### src/rtl/inhibit_gate_array_pkg.sv
// rtl/inhibit_gate_array_pkg.sv - shared types and constants for the inhibit gate array
//
// Purpose : per-channel debounce state encoding, channel limit and qualify counter width.
// Ports   : none (package).
// Options : none here; INHIBIT_STICKY_EN is consumed by the interface, channel and top.

package inhibit_pkg;

    typedef enum logic [1:0] {
        IDLE,
        QUALIFY,
        ACTIVE
    } inh_state_t;

    localparam int MAX_NCH = 16;

    // Width of the per-channel qualify counter; covers DEB_CYCLES up to 255.
    localparam int QCNT_W = 8;

endpackage

### src/rtl/inhibit_gate_array_if.sv
// rtl/inhibit_gate_array_if.sv - bundled channel inputs and qualified outputs
//
// Purpose : groups the inhibit inputs, mode/clear controls and all per-channel outputs.
// Signals : a, b (NCH)      inhibit / enable inputs
//           deb_en, clr     debounce mode select, synchronous counter clear
//           y, rise, sat    qualified output, rising pulse, counter saturated (NCH)
//           cnt             packed counters, channel i at [i*CNT_W +: CNT_W]
//           sticky (NCH)    only when INHIBIT_STICKY_EN is defined
// Modports: master drives inputs (stimulus side), slave drives outputs (the array).

interface inhibit_gate_array_if #(
    parameter int NCH   = 4,
    parameter int CNT_W = 8
);
    logic [NCH-1:0]       a;
    logic [NCH-1:0]       b;
    logic                 deb_en;
    logic                 clr;
    logic [NCH-1:0]       y;
    logic [NCH-1:0]       rise;
    logic [NCH*CNT_W-1:0] cnt;
    logic [NCH-1:0]       sat;
`ifdef INHIBIT_STICKY_EN
    logic [NCH-1:0]       sticky;

    modport master (output a, b, deb_en, clr, input y, rise, cnt, sat, sticky);
    modport slave  (input a, b, deb_en, clr, output y, rise, cnt, sat, sticky);
`else
    modport master (output a, b, deb_en, clr, input y, rise, cnt, sat);
    modport slave  (input a, b, deb_en, clr, output y, rise, cnt, sat);
`endif
endinterface

### src/rtl/inhibit_gate_array_channel.sv
// rtl/inhibit_gate_array_channel.sv - one inhibit channel: debounce FSM, output, event counter
//
// Purpose : qualifies cond = ~a & b (directly or through IDLE/QUALIFY/ACTIVE debounce),
//           registers y and its rising pulse, and counts rises into a saturating counter.
// Ports   : i_clk, i_rst (async, active-high), i_a, i_b, i_deb_en, i_clr
//           o_y, o_rise, o_cnt (CNT_W), o_sat, o_sticky (only with INHIBIT_STICKY_EN)

module inhibit_channel
    import inhibit_pkg::*;
#(
    parameter int DEB_CYCLES = 3,
    parameter int CNT_W      = 8
) (
    input  logic             i_clk,
    input  logic             i_rst,
    input  logic             i_a,
    input  logic             i_b,
    input  logic             i_deb_en,
    input  logic             i_clr,
    output logic             o_y,
    output logic             o_rise,
    output logic [CNT_W-1:0] o_cnt,
`ifdef INHIBIT_STICKY_EN
    output logic             o_sticky,
`endif
    output logic             o_sat
);

    localparam logic [QCNT_W-1:0] C_QLAST = QCNT_W'(DEB_CYCLES - 1);

    inh_state_t          r_state;
    inh_state_t          w_state_next;
    logic [QCNT_W-1:0]   r_qcnt;
    logic [QCNT_W-1:0]   w_qcnt_next;
    logic                r_y;
    logic                w_y_next;
    logic                r_rise;
    logic                w_rise_next;
    logic [CNT_W-1:0]    r_cnt;
    logic [CNT_W-1:0]    w_cnt_next;
    logic                r_sat;
    logic                w_cond;

    assign w_cond = ~i_a & i_b;

    always_ff @(posedge i_clk or posedge i_rst) begin
        if (i_rst) begin
            r_state <= IDLE;
            r_qcnt  <= '0;
            r_y     <= 1'b0;
            r_rise  <= 1'b0;
            r_cnt   <= '0;
            r_sat   <= 1'b0;
        end else begin
            r_state <= w_state_next;
            r_qcnt  <= w_qcnt_next;
            r_y     <= w_y_next;
            r_rise  <= w_rise_next;
            r_cnt   <= w_cnt_next;
            r_sat   <= &w_cnt_next;
        end
    end

    // Direct mode parks the FSM in IDLE, so re-enabling debounce always
    // starts a fresh qualification with y low, even if cond is already high.
    always_comb begin
        w_state_next = r_state;
        w_qcnt_next  = r_qcnt;
        w_y_next     = r_y;
        if (!i_deb_en) begin
            w_state_next = IDLE;
            w_qcnt_next  = '0;
            w_y_next     = w_cond;
        end else begin
            case (r_state)
                IDLE: begin
                    w_y_next    = 1'b0;
                    w_qcnt_next = '0;
                    if (w_cond) begin
                        if (DEB_CYCLES == 1) begin
                            w_state_next = ACTIVE;
                            w_y_next     = 1'b1;
                        end else begin
                            w_state_next = QUALIFY;
                            w_qcnt_next  = QCNT_W'(1);
                        end
                    end
                end
                QUALIFY: begin
                    w_y_next = 1'b0;
                    if (!w_cond) begin
                        w_state_next = IDLE;
                        w_qcnt_next  = '0;
                    end else if (r_qcnt == C_QLAST) begin
                        w_state_next = ACTIVE;
                        w_qcnt_next  = '0;
                        w_y_next     = 1'b1;
                    end else begin
                        w_qcnt_next = r_qcnt + QCNT_W'(1);
                    end
                end
                ACTIVE: begin
                    w_y_next = 1'b1;
                    if (!w_cond) begin
                        w_state_next = IDLE;
                        w_y_next     = 1'b0;
                    end
                end
                default: begin
                    w_state_next = IDLE;
                    w_qcnt_next  = '0;
                    w_y_next     = 1'b0;
                end
            endcase
        end
    end

    // The counter advances on the same edge that raises o_rise, so a clear
    // sampled on that edge discards the event.
    always_comb begin
        w_rise_next = w_y_next & ~r_y;
        w_cnt_next  = r_cnt;
        if (i_clr) begin
            w_cnt_next = '0;
        end else if (w_rise_next && (r_cnt != '1)) begin
            w_cnt_next = r_cnt + CNT_W'(1);
        end
    end

`ifdef INHIBIT_STICKY_EN
    logic r_sticky;

    always_ff @(posedge i_clk or posedge i_rst) begin
        if (i_rst) begin
            r_sticky <= 1'b0;
        end else if (i_clr) begin
            r_sticky <= 1'b0;
        end else if (w_rise_next) begin
            r_sticky <= 1'b1;
        end
    end

    assign o_sticky = r_sticky;
`endif

    assign o_y    = r_y;
    assign o_rise = r_rise;
    assign o_cnt  = r_cnt;
    assign o_sat  = r_sat;

endmodule

### src/rtl/inhibit_gate_array.sv
// rtl/inhibit_gate_array.sv - NCH independent registered inhibit channels (Y = ~A & B)
//
// Purpose : replicates inhibit_channel NCH times and packs per-channel results onto the bus.
// Ports   : clk, reset (async, active-high), bus (inhibit_gate_array_if.slave)
// Options : INHIBIT_STICKY_EN adds per-channel sticky event flags (bus.sticky).

module inhibit_gate_array
    import inhibit_pkg::*;
#(
    parameter int NCH        = 4,
    parameter int DEB_CYCLES = 3,
    parameter int CNT_W      = 8
) (
    input  logic                  clk,
    input  logic                  reset,
    inhibit_gate_array_if.slave   bus
);

    logic [NCH-1:0]       w_y;
    logic [NCH-1:0]       w_rise;
    logic [NCH-1:0]       w_sat;
    logic [NCH*CNT_W-1:0] w_cnt;
`ifdef INHIBIT_STICKY_EN
    logic [NCH-1:0]       w_sticky;
`endif

    for (genvar i = 0; i < NCH; i++) begin : g_ch
        inhibit_channel #(
            .DEB_CYCLES (DEB_CYCLES),
            .CNT_W      (CNT_W)
        ) u_ch (
            .i_clk    (clk),
            .i_rst    (reset),
            .i_a      (bus.a[i]),
            .i_b      (bus.b[i]),
            .i_deb_en (bus.deb_en),
            .i_clr    (bus.clr),
            .o_y      (w_y[i]),
            .o_rise   (w_rise[i]),
            .o_cnt    (w_cnt[i*CNT_W +: CNT_W]),
`ifdef INHIBIT_STICKY_EN
            .o_sticky (w_sticky[i]),
`endif
            .o_sat    (w_sat[i])
        );
    end

    assign bus.y    = w_y;
    assign bus.rise = w_rise;
    assign bus.cnt  = w_cnt;
    assign bus.sat  = w_sat;
`ifdef INHIBIT_STICKY_EN
    assign bus.sticky = w_sticky;
`endif

endmodule

### src/flat_wrapper.sv
// flat-port wrapper written by rule: the top's interface ports become plain ports
module inhibit_gate_array_flat import inhibit_pkg::*;
#(
    parameter int NCH        = 4,
    parameter int DEB_CYCLES = 3,
    parameter int CNT_W      = 8
)
  (clk, reset, bus_a, bus_b, bus_deb_en, bus_clr, bus_y, bus_rise, bus_cnt, bus_sat);
  inhibit_gate_array_if #(.NCH(NCH), .CNT_W(CNT_W)) bus_i ();
  input  logic clk;
  input  logic reset;
  input wire logic [$bits(bus_i.a)-1:0] bus_a;
  input wire logic [$bits(bus_i.b)-1:0] bus_b;
  input wire logic [$bits(bus_i.deb_en)-1:0] bus_deb_en;
  input wire logic [$bits(bus_i.clr)-1:0] bus_clr;
  output wire logic [$bits(bus_i.y)-1:0] bus_y;
  output wire logic [$bits(bus_i.rise)-1:0] bus_rise;
  output wire logic [$bits(bus_i.cnt)-1:0] bus_cnt;
  output wire logic [$bits(bus_i.sat)-1:0] bus_sat;
  assign bus_i.a = bus_a;
  assign bus_i.b = bus_b;
  assign bus_i.deb_en = bus_deb_en;
  assign bus_i.clr = bus_clr;
  assign bus_y = bus_i.y;
  assign bus_rise = bus_i.rise;
  assign bus_cnt = bus_i.cnt;
  assign bus_sat = bus_i.sat;
  inhibit_gate_array #(.NCH(NCH), .DEB_CYCLES(DEB_CYCLES), .CNT_W(CNT_W)) u_core (.clk(clk), .reset(reset), .bus(bus_i));
endmodule
### config.mk
export PLATFORM = ihp-sg13g2
export DESIGN_NAME = inhibit_gate_array_flat
export DESIGN_NICKNAME = d
export VERILOG_FILES = /design/src/rtl/inhibit_gate_array_pkg.sv /design/src/rtl/inhibit_gate_array_if.sv /design/src/rtl/inhibit_gate_array_channel.sv /design/src/rtl/inhibit_gate_array.sv /design/src/flat_wrapper.sv
export SDC_FILE = /design/constraint.sdc
export NUM_CORES = 1
export LEC_CHECK = 0
export ABC_AREA = 1
export BUFFER_PORTS_ARGS = -buffer_cell sg13g2_buf_2
export CAP_MARGIN = 20
export CORE_ASPECT_RATIO = 1.4
export CORE_MARGIN = 17
export CORE_UTILIZATION = 45
export CTS_BUF_LIST = sg13g2_buf_4 sg13g2_buf_8 sg13g2_buf_16
export DETAILED_ROUTE_END_ITERATION = 6
export MAX_ROUTING_LAYER = Metal4
export PLACE_DENSITY = 0.64
export SETUP_SLACK_MARGIN = 0.02
export SLEW_MARGIN = 30
export SYNTH_ARGS = -nofsm -noshare
export SYNTH_HDL_FRONTEND = slang
export SYNTH_SLANG_ARGS = --single-unit
### constraint.sdc
create_clock -name clk -period 3 [get_ports clk]
set_clock_uncertainty 0.2 [all_clocks]
set_input_delay 0.45 -clock clk [delete_from_list [all_inputs] [get_ports clk]]
set_output_delay 0.45 -clock clk [all_outputs]
set_load 0.02 [all_outputs]
### Yosys cells after proc, flatten, opt, wreduce, memory -nomap -nowiden

Index checks and enable logic that the tools add are counted.

| word-level totals | value |
|---|---|
| flip-flop bits (word level) | 84 |
| latch bits | 0 |
| RAM bits | 0 |
| bits in read-only memories | 0 |
| word-level logic and storage cells | 168 |
| memories | 0 |

| operators by class | value |
|---|---|
| $add $sub $neg | 8 |
| multiply operators | 0 |
| div/mod/pow operators | 0 |
| magnitude comparators | 0 |
| equal/unequal tests | 32 |
| shift operators | 0 |
| mux-type cells | 72 |
| bitwise logic cells | 16 |
| reductions and logical operators | 16 |

Operator list:

| operator | count |
|---|---|
| two-way mux 8 bit | 20 |
| one-hot mux 8 bit (3 select lines) | 4 |
| adder 8 x 1 -> 8 bit (second input constant) | 8 |
| two-way mux 2 bit | 20 |
| == test 8 x 2 -> 1 bit (second input constant) | 4 |
| inequality test 8 bit (second input constant) | 4 |
| AND reduction 8 bit | 4 |
| inequality test 3 bit (second input constant) | 8 |
| one-hot mux 2 bit (3 select lines) | 4 |
| two-way mux 1 bit | 20 |
| inequality test 4 bit (second input constant) | 4 |
| AND reduction 3 bit | 4 |
| bitwise AND 1 bit | 8 |
| == test 2 x 1 -> 1 bit (second input constant) | 4 |
| == test 2 bit (second input constant) | 4 |
| logical NOT 2 bit | 4 |
| inequality test 2 bit (second input constant) | 4 |
| NOT 1 bit | 8 |
| one-hot mux 1 bit (2 select lines) | 4 |
| logical AND 1 bit | 4 |

### Logic depth before layout (Yosys ltp)

Gate-level depths: netlist of the first run.

| logic depth | value |
|---|---|
| depth in word-level cells | 10 |
| depth in mapped cells | 15 |
| mapped depth without buffers | 15 |

### Hierarchy

Synthesis of the first run repeated with hierarchy kept, for this count alone.

| second synthesis, totals | value |
|---|---|
| cells, all modules | 537 |
| area, all modules | 7743.7 um^2 |

By module, submodules not included:

| module | instances | cells each | area an instance (um^2) | sequential area each (um^2) |
|---|---|---|---|---|
| inhibit_channel (u_core.g_ch[1].u_ch ...) | 2 | 135 | 1941.4 | 1028.8 |
| inhibit_channel (u_core.g_ch[0].u_ch) | 1 | 135 | 1945.0 | 1028.8 |
| inhibit_channel (u_core.g_ch[3].u_ch) | 1 | 132 | 1916.0 | 1028.8 |

### Worst setup path before layout of the first run

Ideal clock, no wire load.

| timing | value |
|---|---|
| path type | input to register |
| from | input bus_deb_en |
| to | register u_core.g_ch[3].u_ch.r_sat |
| arrival time | 1.490 ns |
| data required time | 2.681 ns |
| slack | 1.191 ns |
| stages | 12 |
| buffers on the path | 1 |
| cells stage by stage | buf_8 > nand3_1 > nor2_2 > nand2_2 > nand2_2 > nand3_1 > nor2b_2 > nand3_1 > nor3_1 > nor2_1 > nor2_2 > nor2b_2 |

| on the way | value |
|---|---|
| word-level cells in the longest chain between the ends | 6 |

RTL lines:

| element | line | text |
|---|---|---|
| start: declaration | flat_wrapper.sv:14 | `input wire logic [$bits(bus_i.deb_en)-1:0] bus_deb_en;` |
| two-way mux 1 bit | inhibit_gate_array_channel.sv:70 | `if (!i_deb_en) begin` |
| net u_core.g_ch[3].u_ch.w_y_next | inhibit_gate_array_channel.sv:36 | `logic w_y_next;` |
| bitwise AND 1 bit | inhibit_gate_array_channel.sv:121 | `w_rise_next = w_y_next & ~r_y;` |
| logical AND 1 bit | inhibit_gate_array_channel.sv:125 | `end else if (w_rise_next && (r_cnt != '1)) begin` |
| two-way mux 8 bit | inhibit_gate_array_channel.sv:125 |  |
| two-way mux 8 bit | inhibit_gate_array_channel.sv:123 | `if (i_clr) begin` |
| AND reduction 8 bit | inhibit_gate_array_channel.sv:60 | `r_sat <= &w_cnt_next;` |
| end signal: assignment | inhibit_gate_array_channel.sv:60 |  |
| end: declaration | inhibit_gate_array_channel.sv:41 | `logic r_sat;` |

The timed path passes the listed nets, and every way through them passes these cells.
A chain may end at the register's enable or synchronous reset.

### Worst setup path in the final report of the first run

Ends and elaborated chain as after synthesis.

==> metrics.txt, run 1 <==
run status=finished with violations; violated checks=max-fanout violations; die height=189 um; CP peak stage delay=0.21 ns; diode count=0; global-route wire length before repair=21.5 mm; well tap count=0; critical path class=in2reg; Final Hold Vio Count=0; initial DRC count=164; Mean Syn Cell Area=14.4 um2; post-synthesis net count=546; DR pass1 iterations=6; Post-CTS Setup Inserts=0; post-CTS sizing=0; area leader, netlist=dfrbpq_1; largest net degree at the start of global routing=17; Mapped Area=0.00770 mm2; Setup crit end kind=flop; Setup crit start kind=primary input; initial antenna violation count=0; vias in the first global route=3650; Synth warnings=1; transition time of the tightest slew-check pin=0.242 ns; family with the most delay on the worst path=simple AND/OR/NAND/NOR gates; WP buf/inv=4; CTS max path bufs=2; GRT overflow=0; Avg WL per Cell=20.7 um; starting density of the core=0.463; power per cell area=309 mW/mm2; clock sink total=84; detailed placement HPWL=10.2 mm; final net count=620; DRC=0; CTS tree=done; final non-filler cell area=0.00900 mm2; Worst slew margin=0.903; count of final setup violators=0; CP cell instances=buf_2, buf_1, inv_1, buf_1, o21ai_1, nand2_2, nand3_1, nor2b_2, nand3_1, nor3_1, nor2_1, nor2_2, nor2b_2; overall power=2.78 mW; Tcrit/Tclk final=0.641; H-tree levels=4; Layout area overhead=16.9%; Fin Setup TNS=0 ns; Slew Viols, Final=0; number of buffers created by CTS=17; Routed Wire Length=12.8 mm; global-route usage over all layers=0.0950; Core ar.=0.0166 mm2; DP Area=0.00818 mm2; commonest cells after routing, fill and taps aside=inv_1, nor2_1, nand2_1, dfrbpq_1, buf_2; Fin Hold WS=0.0924 ns; CTS root buf=buf_8; Max-Cap Viols=0; hold buffer count at cts=0; Ports=56; post-synthesis sequential area ratio=0.534; Hold Path Class=reg2reg; vias=3460; max-fanout violation count=1; min Tclk post-route=1.92 ns; RSZ-0062 raised after global routing=false; Post-Synthesis Cells=534; RePlAce Congestion=0.656; worst-case vdd ir drop=3.59 mV; vias per cell=5.60; Synth cell types=26; top post-synthesis cells by area=dfrbpq_1, nor2_1, nand2_1; Pleak=526 nW; clock latency on the worst-skew pair=0.30 ns; critical-path maximum fanout=8; max frequency=520 MHz; Yosys reg bits=84; Worst EP required=2.97 ns; Chip Width=145 um; num rows=40; Clk pin slew, worst setup/hold paths=0.03 ns; Port Buf Inserts=55; commonest non-fill, non-tap cell in the layout=inv_1; share of cells above drive strength 1=0.162; crit path DAT=1.90 ns; die area=0.0273 mm2; Routed Antenna Nets=0; area share of the largest cell type after synthesis=0.534; critical path's slowest cell=nand3_1
==> final timing paths <==
check,depth (start not counted),slack [ns],end,startpoint
min in group asynchronous,2,0.26,u_core.g_ch[3].u_ch.o_cnt[7],reset
worst max register to register,13,1.28,u_core.g_ch[3].u_ch.o_sat,u_core.g_ch[3].u_ch.r_qcnt[1]
max in group asynchronous,5,1.63,u_core.g_ch[0].u_ch.r_qcnt[0],reset
worst max-delay path,13,1.08,u_core.g_ch[3].u_ch.o_sat,bus_deb_en
worst min-delay path,2,0.09,u_core.g_ch[1].u_ch.r_qcnt[1],u_core.g_ch[1].u_ch.r_qcnt[1]
worst min register to register,2,0.09,u_core.g_ch[1].u_ch.r_qcnt[1],u_core.g_ch[1].u_ch.r_qcnt[1]
==> flip-flops by register name, indices dropped and copies added, names as in the netlist <==
register / flops
u_core.g_ch.u_ch.o_sat: 4
u_core.g_ch.u_ch.o_rise: 4
u_core.g_ch.u_ch.r_state: 8
u_core.g_ch.u_ch.r_qcnt: 32
u_core.g_ch.u_ch.o_y: 4
u_core.g_ch.u_ch.o_cnt: 32
==> synthesized netlist by cell type (all sizes together) <==
| cell | instances |
|---|---|
| a21o | 1 |
| a21oi | 23 |
| a22oi | 1 |
| and2 | 4 |
| and3 | 2 |
| buf | 17 |
| dfrbpq | 84 |
| inv | 83 |
| nand2 | 88 |
| nand2b | 8 |
| nand3 | 29 |
| nand3b | 1 |
| nand4 | 8 |
| nor2 | 97 |
| nor2b | 19 |
| nor3 | 51 |
| nor4 | 1 |
| o21ai | 14 |
| or4 | 1 |
| xnor2 | 2 |
==> worst min-delay path, stage by stage, from the launching register on <==
cell	delay [ns]
dfrbpq_1	0.17
a21oi_1	0.04
nor3_1	0.04
==> through the flow <==
stage	worst slack, ns	util	std cells
final	1.08	0.541	618
after global routing	0.961	0.541	618
after CTS	1.10	0.541	618
after detailed placement	0.801	0.492	589
after global placement	0.866	0.492	589
after floorplan	0.687	-	534
==> layout make-up <==
| class | instances | area (um2) |
|---|---|---|
| Clock buffer | 17 | 749 |
| Clock inverter | 12 | 65.3 |
| Fill cell | 938 | 7620 |
| Inverter | 83 | 455 |
| Multi-Input combinational cell | 350 | 2990 |
| Sequential cell | 84 | 4120 |
| Timing Repair Buffer | 72 | 624 |
==> cell families after synthesis <==
kind of cell              Yosys count  synth area share
buffers and inverters             100            0.0773
and+or+nand+nor                   309             0.338
DFF                                84             0.534
AOI/OAI and AO/OA                  39            0.0466
xor gates and xnor gates            2           0.00377
==> metal layers <==
layer	track usage	vias up	routed length, um
Metal5	-	-	0
Metal4	0.00169	0	233
Metal3	0.0987	40	5280
Metal2	0.183	1511	7290
Metal1	-	1909	-
==> report_power, final <==
part / internal [mW] / switching (mW)
combinational: 0.0233 / 0.0478
sequential: 1.53 / 0.00585
clock: 0.809 / 0.361
No activity file was read; power rests on OpenSTA's default activity.
==> inputs of run 2 (changes only) <==
- clock period: 3 -> 2 ns (I/O delays scaled with it)
==> metrics.txt, run 2 (synthesized netlist as in run 1, its figures left out) <==
hold_sp=bus_a[1]; Fill cells=927; Final Hold Vio Count=0; Setup crit start kind=flop; Tcrit/Tclk final=0.872; max-fanout violation count=1; global-route wire length before repair=21.0 mm; Final Non-Filler Cells=624; violated checks=max-fanout violations; commonest non-fill, non-tap cell in the layout=inv_1; WL Metal4=237 um; final net count=626; Worst EP required=1.97 ns; number of buffers created by CTS=17; r2r setup slk=0.26 ns; Hold Path Class=in2reg; GRT overflow=0; CTS root buf=buf_8; RSZ-0062 raised after global routing=false; overall power=4.17 mW; Fin Hold WS=0.0290 ns; Setup crit end kind=flop; share of cells above drive strength 1=0.162; Chip Width=145 um; Routed Antenna Nets=0; global-route usage over all layers=0.0933; Ports=56; post-CTS sizing=0; clock sink total=84; starting density of the core=0.463; diode count=0; Clk pin slew, worst setup/hold paths=0.03 ns; Avg WL per Cell=20.3 um; Layout area overhead=17.6%; detailed placement HPWL=9.98 mm; num rows=40; vias=3543; Pint=3.55 mW; Sequential Area=0.00412 mm2; vias in the first global route=3539; die height=189 um; RePlAce Congestion=0.635; DRC=0; Post-CTS Setup Inserts=0; transition time of the tightest slew-check pin=0.236 ns; clock latency on the worst-skew pair=0.30 ns; R2R cell count=13; hold depth=4; commonest cells after routing, fill and taps aside=inv_1, nor2_1, nand2_1, dfrbpq_1, buf_2; max frequency=574 MHz; initial antenna violation count=0; CTS tree=done; run status=finished with violations; switch share=0.149; Fin Setup TNS=0 ns; CTS max path bufs=2; initial DRC count=146; Port Buf Inserts=55; Comb power frac=0.027; hold buffer count at cts=1; Seq pwr share=0.553; DR pass1 iterations=4; critical-path maximum fanout=4; r2r startpoint=u_core.g_ch[3].u_ch.r_qcnt[1]; H-tree levels=4; CP Launch Point=u_core.g_ch[3].u_ch.r_qcnt[1]; placed cells=594; area of the multi-input gates=0.00299 mm2; Psw=0.620 mW; well tap count=0; length of routed wiring on Metal2=7.14 mm; power per cell area=460 mW/mm2; vias per cell=5.68; Pleak=522 nW; worst-case vdd ir drop=4.41 mV; Clk network pwr share=0.421; crit path DAT=1.72 ns; Core ar.=0.0166 mm2; Slew Viols, Final=0; die area=0.0273 mm2; count of final setup violators=0; largest net degree at the start of global routing=17; Worst slew margin=0.906; Routed Wire Length=12.7 mm; min Tclk post-route=1.74 ns; Max-Cap Viols=0; critical path class=reg2reg; Metal3 wire len=5.32 mm
## run 2: critical path, stage by stage, from the launching register on
cell	delay (ns)
dfrbpq_1	0.19
inv_1	0.05
nor2_1	0.06
nand2_1	0.06
nor2_1	0.12
nand2_2	0.09
nand2_2	0.05
nand3_1	0.11
nor2b_2	0.10
nand3_1	0.20
nor3_1	0.15
nor2_1	0.08
nor2_2	0.06
nor2b_2	0.10
## run 2: final cells by class
cell class | instances | area share
clock buffer | 17 | 0.0828
clock inverter | 12 | 0.00721
inverter | 83 | 0.0505
multi-input combinational | 350 | 0.330
sequential | 84 | 0.455
timing repair buffer | 78 | 0.0747
## run 2: metrics by stage
| step | area, um2 | utilization | setup slack [ns] |
|---|---|---|---|
| after floorplan | 7700 | - | 0.341 |
| after global placement | 8220 | 0.495 | 0.0807 |
| after detailed placement | 8220 | 0.495 | 0.0232 |
| after CTS | 9050 | 0.545 | 0.258 |
| after global routing | 9050 | 0.545 | 0.0570 |
| final | 9050 | 0.545 | 0.257 |
## run 2: final timing paths
kind,endpoint
setup / recovery,u_core.g_ch[3].u_ch.o_sat
hold / removal,u_core.g_ch[1].u_ch.r_state[0]
hold reg to reg,u_core.g_ch[3].u_ch.o_rise
min in group asynchronous,u_core.g_ch[1].u_ch.r_qcnt[0]
setup reg to reg,u_core.g_ch[3].u_ch.o_sat
max in group asynchronous,u_core.g_ch[0].u_ch.o_rise
## run 2: per-layer routing
layer | share of wire | track usage
Metal2 | 0.56 | 0.179
Metal3 | 0.42 | 0.0992
Metal4 | 0.019 | 0
Metal5 | 0 | -
## run 2: power groups by stage
stage	clock, mW	combinational [mW]	sequential (mW)
after floorplan	0	0.0700	2.33
after global placement	0	0.110	2.32
after detailed placement	0	0.111	2.32
after CTS	1.78	0.113	2.30
after global routing	1.86	0.125	2.30
final	1.75	0.111	2.30
